--- src/rtl/gene_decomp_ctrl_if.sv ---
// -----------------------------------------------------------------------------
// gene_decomp_ctrl_if
// Stream bundle for the 2-bit-per-base decompression controller.
//
// Signals:
//   in_data   [7:0]  packed byte; bits[7:6] = first base, bits[1:0] = fourth
//   in_valid         producer has a byte on in_data
//   in_ready         controller takes in_data this cycle
//   out_char  [7:0]  ASCII nucleotide
//   out_valid        out_char is valid
//   out_ready        sink takes out_char this cycle
//   out_last         out_char is the final base of the job
//
// Modports:
//   master  environment side (byte producer + character sink)
//   slave   controller side (gene_decomp_ctrl)
// -----------------------------------------------------------------------------
interface gene_decomp_ctrl_if;
    logic [7:0] in_data;
    logic       in_valid;
    logic       in_ready;
    logic [7:0] out_char;
    logic       out_valid;
    logic       out_ready;
    logic       out_last;

    modport master (
        output in_data, in_valid, out_ready,
        input  in_ready, out_char, out_valid, out_last
    );

    modport slave (
        input  in_data, in_valid, out_ready,
        output in_ready, out_char, out_valid, out_last
    );
endinterface

--- src/rtl/gene_decomp_ctrl.sv ---
// -----------------------------------------------------------------------------
// gene_decomp_ctrl
// Sequencing controller for the 2-bit-per-base decompression path. Each packed
// byte taken from the input stream expands into up to four ASCII bases
// (00->'A', 01->'C', 10->'G', 11->'T'), most significant pair first. A job is
// started with a length in bases; the final base is flagged with out_last and
// the end of the job is marked with a one-cycle done pulse.
//
// Parameters:
//   CNT_W       width of the base counter and base_count port
//
// Ports:
//   clk         system clock, rising edge
//   rst_n       asynchronous active-low reset
//   start       one-cycle pulse, begins a job when idle
//   abort       synchronous abort back to idle, no done pulse
//   base_count  job length in bases, sampled with start
//   bus         stream bundle (slave modport): byte input, character output
//   busy        high whenever the controller is not idle
//   done        one-cycle pulse at the end of a job
//   stall_cnt   [15:0] saturating stall-cycle counter, present only when
//               GENE_DECOMP_STALL_CNT_EN is defined
//
// Optional feature macro: GENE_DECOMP_STALL_CNT_EN
// -----------------------------------------------------------------------------
module gene_decomp_ctrl #(
    parameter int CNT_W = 32
) (
    input  logic             clk,
    input  logic             rst_n,
    input  logic             start,
    input  logic             abort,
    input  logic [CNT_W-1:0] base_count,
    gene_decomp_ctrl_if.slave bus,
    output logic             busy,
    output logic             done
`ifdef GENE_DECOMP_STALL_CNT_EN
    ,
    output logic [15:0]      stall_cnt
`endif
);

    typedef enum logic [1:0] {
        IDLE,
        FETCH,
        EMIT,
        FIN
    } state_t;

    state_t           state;
    logic [CNT_W-1:0] remaining;
    logic [1:0]       slot;
    logic [7:0]       data_q;

    // Translate one 2-bit base code into its ASCII letter.
    function automatic logic [7:0] code_map(input logic [1:0] code);
        case (code)
            2'b00:   code_map = 8'h41;
            2'b01:   code_map = 8'h43;
            2'b10:   code_map = 8'h47;
            default: code_map = 8'h54;
        endcase
    endfunction

    // Pick the base pair for a slot; slot 0 is the most significant pair.
    function automatic logic [1:0] pair_at(input logic [7:0] data, input logic [1:0] idx);
        case (idx)
            2'd0:    pair_at = data[7:6];
            2'd1:    pair_at = data[5:4];
            2'd2:    pair_at = data[3:2];
            default: pair_at = data[1:0];
        endcase
    endfunction

    // Main sequencer. Every output is a register loaded with the value it
    // must carry in the state being entered, so nothing downstream sees a
    // combinational path from the handshake inputs. Abort has priority over
    // everything, including a byte handshaken in the same cycle, which is
    // simply dropped. A zero-length job spends one quiet cycle in FIN before
    // raising done; a job that emitted bases raises done on entry to FIN, so
    // done always directly follows the final beat.
    always_ff @(posedge clk or negedge rst_n) begin
        if (!rst_n) begin
            state         <= IDLE;
            remaining     <= '0;
            slot          <= 2'd0;
            data_q        <= 8'h00;
            bus.in_ready  <= 1'b0;
            bus.out_valid <= 1'b0;
            bus.out_last  <= 1'b0;
            bus.out_char  <= 8'h00;
            busy          <= 1'b0;
            done          <= 1'b0;
        end else if (abort) begin
            state         <= IDLE;
            remaining     <= '0;
            slot          <= 2'd0;
            data_q        <= 8'h00;
            bus.in_ready  <= 1'b0;
            bus.out_valid <= 1'b0;
            bus.out_last  <= 1'b0;
            bus.out_char  <= 8'h00;
            busy          <= 1'b0;
            done          <= 1'b0;
        end else begin
            case (state)
                IDLE: begin
                    if (start) begin
                        busy <= 1'b1;
                        if (base_count == '0) begin
                            state <= FIN;
                            done  <= 1'b0;
                        end else begin
                            remaining    <= base_count;
                            state        <= FETCH;
                            bus.in_ready <= 1'b1;
                        end
                    end
                end

                FETCH: begin
                    if (bus.in_valid) begin
                        data_q        <= bus.in_data;
                        slot          <= 2'd0;
                        state         <= EMIT;
                        bus.in_ready  <= 1'b0;
                        bus.out_valid <= 1'b1;
                        bus.out_char  <= code_map(bus.in_data[7:6]);
                        bus.out_last  <= (remaining == CNT_W'(1));
                    end
                end

                EMIT: begin
                    if (bus.out_ready) begin
                        remaining <= remaining - CNT_W'(1);
                        slot      <= slot + 2'd1;
                        if (remaining == CNT_W'(1)) begin
                            state         <= FIN;
                            bus.out_valid <= 1'b0;
                            bus.out_last  <= 1'b0;
                            bus.out_char  <= 8'h00;
                            done          <= 1'b1;
                        end else if (slot == 2'd3) begin
                            state         <= FETCH;
                            bus.out_valid <= 1'b0;
                            bus.out_last  <= 1'b0;
                            bus.out_char  <= 8'h00;
                            bus.in_ready  <= 1'b1;
                        end else begin
                            bus.out_char <= code_map(pair_at(data_q, slot + 2'd1));
                            bus.out_last <= (remaining == CNT_W'(2));
                        end
                    end
                end

                FIN: begin
                    if (done) begin
                        done  <= 1'b0;
                        busy  <= 1'b0;
                        state <= IDLE;
                    end else begin
                        done <= 1'b1;
                    end
                end

                default: state <= IDLE;
            endcase
        end
    end

`ifdef GENE_DECOMP_STALL_CNT_EN
    // Stall counter: counts cycles where the controller is waiting on the
    // producer (fetching with no byte offered) or on the sink (base held
    // with no ready). It restarts with each accepted job and sticks at the
    // top value instead of wrapping.
    always_ff @(posedge clk or negedge rst_n) begin
        if (!rst_n) begin
            stall_cnt <= 16'h0000;
        end else if (state == IDLE && start && !abort) begin
            stall_cnt <= 16'h0000;
        end else if (((state == FETCH && !bus.in_valid) ||
                      (state == EMIT && !bus.out_ready)) &&
                     stall_cnt != 16'hFFFF) begin
            stall_cnt <= stall_cnt + 16'd1;
        end
    end
`endif

endmodule

--- src/flat_wrapper.sv ---
// flat-port wrapper written by rule: the top's interface ports become plain ports
module gene_decomp_ctrl_flat 
#(
    parameter int CNT_W = 32
)
  (clk, rst_n, start, abort, base_count, busy, done, bus_in_data, bus_in_valid, bus_out_ready, bus_in_ready, bus_out_char, bus_out_valid, bus_out_last);
  gene_decomp_ctrl_if bus_i ();
  input  logic clk;
  input  logic rst_n;
  input  logic start;
  input  logic abort;
  input  logic [CNT_W-1:0] base_count;
  output logic busy;
  output logic done;
  input wire logic [$bits(bus_i.in_data)-1:0] bus_in_data;
  input wire logic [$bits(bus_i.in_valid)-1:0] bus_in_valid;
  input wire logic [$bits(bus_i.out_ready)-1:0] bus_out_ready;
  output wire logic [$bits(bus_i.in_ready)-1:0] bus_in_ready;
  output wire logic [$bits(bus_i.out_char)-1:0] bus_out_char;
  output wire logic [$bits(bus_i.out_valid)-1:0] bus_out_valid;
  output wire logic [$bits(bus_i.out_last)-1:0] bus_out_last;
  assign bus_i.in_data = bus_in_data;
  assign bus_i.in_valid = bus_in_valid;
  assign bus_i.out_ready = bus_out_ready;
  assign bus_in_ready = bus_i.in_ready;
  assign bus_out_char = bus_i.out_char;
  assign bus_out_valid = bus_i.out_valid;
  assign bus_out_last = bus_i.out_last;
  gene_decomp_ctrl #(.CNT_W(CNT_W)) u_core (.clk(clk), .rst_n(rst_n), .start(start), .abort(abort), .base_count(base_count), .bus(bus_i), .busy(busy), .done(done));
endmodule
--- config.mk ---
export PLATFORM = ihp-sg13g2
export DESIGN_NAME = gene_decomp_ctrl_flat
export DESIGN_NICKNAME = d
export VERILOG_FILES = /design/src/rtl/gene_decomp_ctrl_if.sv /design/src/rtl/gene_decomp_ctrl.sv /design/src/flat_wrapper.sv
export SDC_FILE = /design/constraint.sdc
export NUM_CORES = 1
export LEC_CHECK = 0
export BUFFER_PORTS_ARGS = -buffer_cell sg13g2_buf_2
export CAP_MARGIN = 10
export CORE_ASPECT_RATIO = 1.1
export CORE_MARGIN = 17
export CORE_UTILIZATION = 43
export CTS_CLUSTER_DIAMETER = 150
export CTS_CLUSTER_SIZE = 5
export DETAILED_ROUTE_END_ITERATION = 10
export HOLD_SLACK_MARGIN = 0.12
export PLACE_DENSITY_LB_ADDON = 0.3
export SYNTH_ARGS = -nofsm -noshare
export SYNTH_HDL_FRONTEND = slang
export SYNTH_SLANG_ARGS = --single-unit
--- constraint.sdc ---
create_clock -name clk -period 1.54 [get_ports clk]
set_input_delay 0.231 -clock clk [delete_from_list [all_inputs] [get_ports clk]]
set_output_delay 0.231 -clock clk [all_outputs]
set_load 0.05 [all_outputs]
==> summary.txt, run 1 <==
synthesized area per cell - 14.8 sq um
nets@finish - 642
worst-skew pair later-pin latency - 240 ps
number of top-level pins - 59
Post-CTS Hold Fix Bufs - 0
global placer's final weighted congestion - 0.501
DP Wirelength - 13300 microns
CTS buffer count - 9
Leakage - 543 nW
hold depth - 2
most common cell after layout, fill and taps aside - buf_1
required time worst endpoint - 1640 ps
fraction of layout cells with a size suffix above 1 - 15.4%
crit-path max cell delay - 270 ps
largest net degree at the start of global routing - 9
synthesized area - 7240 sq um
TritonRoute pass-1 iters - 5
crit end category - flip-flop
Die Ht - 170 microns
# rows - 35
worst relative slew slack - 86.6%
Remaining Overflow, GRT - 0
detailed-route via count - 4097
RSZ-0062 raised after global routing - yes
Multi-input gate area - 3940 sq um
die area - 26800 sq um
clock-pin slew on the worst setup and hold paths - 50 ps
CTS tree - done
CTS Root Cell - buf_4
crit-path cells - or4_1, buf_1, buf_1, nor4_1, mux2_1, nand3_1, a21oi_1
core box area - 16300 sq um
DR DRC count - 0
overall routed net length - 16600 microns
PD cells - 525 nW/um^2
wire per inst - 27.8 microns
Hold Crit Start - abort
Largest delay share family, worst path - simple AND/OR/NAND/NOR gates
final setup fails - 0
r2r setup slk - 50 ps
Setup Crit Path Kind - reg2reg
clk buf depth - 2
Hold EP - u_core.remaining[16]
synthesized instance count - 490
DR iter-0 viols - 285
Max FO, Critical Path - 6
Initial Utilization - 44.3%
DP Area - 7900 sq um
register area share after synthesis - 36.6%
final hold vios - 0
Final period util - 96.6%
warnings from Yosys - 1
Hold/Removal Path Class - in2reg
first-pass GRT wire length - 25900 microns
worst hold margin - 179 ps
Critical R2R Capture - u_core.remaining[10]
Port Buf Inserts - 55
Antenna diodes - 0
Total GRT Usage - 8.38%
status - finished clean
DIE WIDTH - 158 microns
Worst-Margin Slew - 335 ps
max-slew violations - 0
worst r2r src - u_core.remaining[1]
most frequent cells in the layout - buf_1 (75), buf_2 (65), o21ai_1 (56)
via/cell ratio - 6.87
Worst R2R Path Depth - 7
maximum level of the CTS H-tree - 3
antenna violations before repair - 0
Yosys cell types - 34
post-synthesis register bit count - 54
Area growth, synth to finish - 11.5%
minimum clock period - 1490 ps
max-fanout violation count - 0
worst vdd ir - 0.0116 V
Crit path buffers/inverters - 2
fmax - 672 MHz
Final Cell Area - 8070 sq um
Tapcells - 0
Final Skew - 6.75 ps
Reg area - 2650 sq um
Max Cap Viol - 0
worst endpoint data arrival time - 1590 ps
vias in the first global route - 4078
clock tree sinks - 54
critical path's slowest cell - nor4_1
crit-path most repeated cell - buf_1
Worst setup SP type - flip-flop
Layout fillers - 998
post-route ant nets - 0
[worst register-to-register path, delay by kind of cell (launching register included)]
kind / cells / stage delay [ps]
compound gates: 1 / 100
flops: 1 / 200
simple gates: 3 / 610
buf+inv: 2 / 280
mux: 1 / 160
[layout make-up]
cell class,instances,area share [%]
multi-input cells,366,48.8
flip-flops and latches,54,32.8
repair buffers,145,15.2
clock buffers,9,1.62
inverters,17,1.17
tie cells,3,0.270
clock inverters,2,0.135
[per-stage QoR]
stage	std cells	util, %	worst slack [ps]	total power, mW	TNS, ps
finish	596	49.4	52.6	4.23	0
global route	596	49.4	-8.01	4.45	-13.2
CTS	594	49.3	33.6	4.21	0
detailed placement	583	48.4	-52.8	3.70	-266
global placement	583	48.4	-35.7	3.67	-277
floorplan	492	-	254	3.34	0
[power breakdown]
| group | switching, mW | internal [mW] |
|---|---|---|
| clock network | 0.308 | 0.220 |
| registers | 0.116 | 2.18 |
| logic | 0.858 | 0.553 |
| total | 1.28 | 2.95 |
[layer usage]
metal   up-vias  GRT usage, %  wire length [microns]
Metal3      150          12.3                   6900
Metal5        -             0                     45
Metal1     2038             -                      -
Metal2     1907          21.8                   8800
Metal4        2         0.384                    840
[how the worst max path moves through the flow]
stage / start / endpoint / slack [ps] / cells after the start
finish: u_core.remaining[1] / u_core.remaining[10] / 50 / 7
global route: u_core.remaining[6] / u_core.remaining[24] / -8 / 7
CTS: u_core.remaining[5] / u_core.remaining[21] / 30 / 7
detailed placement: base_count[3] / u_core.remaining[9] / -50 / 8
global placement: base_count[3] / u_core.remaining[10] / -40 / 8
floorplan: u_core.remaining[4] / u_core.remaining[28] / 250 / 8
[cells by family (layout without fill, tap and decap cells)]
group / Yosys count / after routing / synth area share (%)
muxes: 21 / 21 / 5.82
buffers and inverters: 69 / 173 / 8.90
AOI/OAI and AO/OA: 132 / 132 / 18.8
other: 1 / 3 / 0.100
and+or+nand+nor: 211 / 211 / 29.4
xor gates and xnor gates: 2 / 2 / 0.401
DFF: 54 / 54 / 36.6
[state kept, by name, indices dropped and copies added (netlist names)]
register	count
u_core.busy	1
u_core.bus.out_char	5
u_core.done	1
u_core.state	2
u_core.bus.out_last	1
u_core.data_q	8
u_core.bus.out_valid	1
u_core.bus.in_ready	1
u_core.remaining	32
u_core.slot	2
[what timing repair did]
item                                    CTS  global route
endpoints found under the setup margin    0            13
resized for setup                         0             3
setup buffers                             0             2
[Yosys cell counts]
library cell | count | area (sq um)
a21o_1 | 15 | 191
a21oi_1 | 36 | 327
a221oi_1 | 18 | 261
a22oi_1 | 7 | 75.9
and2_1 | 11 | 99.8
and3_1 | 3 | 38.1
and4_1 | 2 | 29.0
buf_1 | 24 | 174
buf_16 | 1 | 45.4
buf_2 | 18 | 163
buf_4 | 5 | 72.6
buf_8 | 4 | 94.3
dfrbpq_1 | 54 | 2650
inv_1 | 16 | 87.1
inv_2 | 1 | 7.26
mux2_1 | 19 | 345
mux4_1 | 2 | 76.2
nand2_1 | 35 | 254
nand2b_1 | 3 | 27.2
nand3_1 | 29 | 263
nand3b_1 | 11 | 140
nand4_1 | 14 | 152
nor2_1 | 26 | 189
nor2b_1 | 14 | 127
nor3_1 | 17 | 154
nor3_2 | 1 | 16.3
nor4_1 | 11 | 120
nor4_2 | 10 | 218
o21ai_1 | 56 | 508
or2_1 | 6 | 54.4
or3_1 | 9 | 114
or4_1 | 9 | 131
tielo | 1 | 7.26
xnor2_1 | 2 | 29.0
No activity file was read; power rests on OpenSTA's default activity.
==> run 2, diff against run 1 <==
--- a/config.mk
+++ b/config.mk
@@ -10,6 +10,7 @@
 export CORE_ASPECT_RATIO = 1.1
 export CORE_MARGIN = 17
 export CORE_UTILIZATION = 43
+export CTS_BUF_LIST = sg13g2_buf_8
 export CTS_CLUSTER_DIAMETER = 150
 export CTS_CLUSTER_SIZE = 5
 export DETAILED_ROUTE_END_ITERATION = 10
==> run 2 against run 1 <==
Compared with the run above:
- non-clock buffer count is 3 higher
- maximum frequency is 3.1% higher
- via count up 0.73%
- critical endpoint is now u_core.remaining[24]
- register-to-register slack gained 40 ps
- sequential share of layout area down 0.43 points
- critical path type unchanged
- highest routed layer unchanged
- combinational power about the same
- first-iteration DRC count rose by 16%
==> summary.txt, run 2 (synthesized netlist as in run 1, its figures left out) <==
minimum clock period - 1440 ps (-44.4 ps)
required time worst endpoint - 1600 ps (-40 ps)
max-fanout violation count - 0 (unchanged)
first-pass GRT wire length - 25900 microns (+0.11%)
# rows - 35 (unchanged)
routed wl Metal3 - 6970 microns (+1.0%)
most frequent cells in the layout - buf_1 (78), buf_2 (65), o21ai_1 (56)
most common cell after layout, fill and taps aside - buf_1
vias in the first global route - 4071 (-0.17%)
Worst R2R Path Depth - 7 (unchanged)
die area - 26800 sq um (unchanged)
wire per inst - 27.8 microns (-0.18%)
max layer used - Metal5
fmax - 693 MHz (+3.1%)
clk buf depth - 2 (unchanged)
worst-skew pair later-pin latency - 180 ps (-60 ps)
r2r setup slk - 100 ps (+40 ps)
Port Buf Inserts - 55 (unchanged)
final setup fails - 0 (unchanged)
Setup Crit Path Kind - reg2reg
number of top-level pins - 59 (unchanged)
antenna violations before repair - 0 (unchanged)
RSZ-0062 raised after global routing - yes
clock tree sinks - 54 (unchanged)
Worst-Margin Slew - 340 ps (+4.79 ps)
nets@finish - 645 (+0.47%)
Max FO, Critical Path - 5 (-1)
core box area - 16300 sq um (unchanged)
Final period util - 93.7% (-2.9 points)
wire length on Metal4 - 889 microns (+5.8%)
via/cell ratio - 6.89 (+0.23%)
Area growth, synth to finish - 12.9%
DIE WIDTH - 158 microns (unchanged)
Max Cap Viol - 0 (unchanged)
Top Registers - u_core.remaining (32), u_core.data_q (8), u_core.bus.out_char (5)
Final Skew - 5.53 ps (-1.22 ps)
CTS tree - done
Layout Cells excl Fill - 599 (+0.50%)
largest net degree at the start of global routing - 9 (unchanged)
clock-pin slew on the worst setup and hold paths - 30 ps (-20 ps)
Initial Utilization - 44.3% (unchanged)
Post-CTS Hold Fix Bufs - 0 (unchanged)
worst relative slew slack - 86.5% (-0.19 points)
fraction of layout cells with a size suffix above 1 - 15.2% (-0.24 points)
status - finished clean
CTS buffer count - 9 (unchanged)
most flop-heavy register - u_core.remaining
Worst setup SP type - flip-flop
crit end category - flip-flop
worst vdd ir - 0.00948 V (-18%)
Total GRT Usage - 8.38% (about the same)
hold depth - 2 (unchanged)
DR iter-0 viols - 332 (+16%)
global placer's final weighted congestion - 0.501 (unchanged)
TritonRoute pass-1 iters - 5 (unchanged)
worst r2r src - u_core.remaining[13]
max-slew violations - 0 (unchanged)
Die Ht - 170 microns (unchanged)
Critical R2R Capture - u_core.remaining[24]
detailed-route via count - 4127 (+0.73%)
Metal2 wire length - 8770 microns (-0.40%)
Remaining Overflow, GRT - 0 (unchanged)
post-route ant nets - 0 (unchanged)
Hold Crit Start - abort
Placed Cells incl. Taps - 583 (unchanged)
max reg flops - 32 (unchanged)
Leakage - 539 nW (-0.67%)
worst endpoint data arrival time - 1500 ps (-90 ps)
maximum level of the CTS H-tree - 3 (unchanged)
CTS Root Cell - buf_8
Tapcells - 0 (unchanged)
Antenna diodes - 0 (unchanged)
DR DRC count - 0 (unchanged)
final hold vios - 0 (unchanged)
worst hold margin - 240 ps (+60.6 ps)
Layout fillers - 994 (-0.40%)
DP Wirelength - 13300 microns (unchanged)
Hold EP - u_core.remaining[16]
PD cells - 551 nW/um^2 (+5.1%)
Hold/Removal Path Class - in2reg
overall routed net length - 16600 microns (+0.32%)
[run 2: cell types whose count changed in the layout (fill, tap and decap cells not counted), sizes merged]
cell	previous run	this run
buf	154	157
[run 2: worst max path at each step]
stage / startpoint / endpoint / slack (ps) / cells after the start
finish: u_core.remaining[13] / u_core.remaining[24] / 100 / 7
global route: u_core.remaining[6] / u_core.remaining[24] / -10 / 7
CTS: u_core.remaining[5] / u_core.remaining[21] / 40 / 7
detailed placement: base_count[3] / u_core.remaining[9] / -50 / 8
global placement: base_count[3] / u_core.remaining[10] / -40 / 8
floorplan: u_core.remaining[4] / u_core.remaining[28] / 250 / 8
[run 2: routing by layer]
metal	vias up	global-route usage, %
Metal5	-	0
Metal4	5	0.384
Metal3	158	12.5
Metal2	1917	21.6
Metal1	2047	-
[run 2: final cells by class]
cell class                      instances  area [sq um]  share of cell area [%]
Clock buffer                            9           212                    2.60
Clock inverter                          2          10.9                   0.133
Inverter                               17          94.3                    1.15
Multi-Input combinational cell        366          3940                    48.2
Sequential cell                        54          2650                    32.4
Tie cell                                3          21.8                   0.266
Timing Repair Buffer                  148          1250                    15.3
[run 2: timing repair]
action                                  in CTS  in global routing
endpoints found under the setup margin       0                 12
setup buffers                                0                  5
gates resized for setup                      0                  2
[run 2: through the flow]
stage / total power, mW / utilization [%] / worst slack, ps / cell area (sq um) / TNS [ps]
final: 4.50 / 50.1 / 97.0 / 8170 / 0
after detailed placement: 3.70 / 48.4 / -52.8 / 7900 / -266
after global placement: 3.67 / 48.4 / -35.7 / 7900 / -277
after CTS: 4.48 / 49.8 / 39.6 / 8130 / 0
after global routing: 4.72 / 50.1 / -11.0 / 8170 / -13.9
after floorplan: 3.34 / - / 254 / 7250 / 0
[run 2: critical path: stages, from the launching register on]
cell,delay [ps]
dfrbpq_1,200
or4_1,250
nor4_2,220
buf_4,170
buf_1,100
nand4_1,110
a221oi_1,170
nand3b_1,100
[run 2: report_power, final]
| group | switching, mW | internal, mW |
|---|---|---|
| Sequential | 0.116 | 2.19 |
| Clock | 0.347 | 0.434 |
| Combinational | 0.861 | 0.560 |
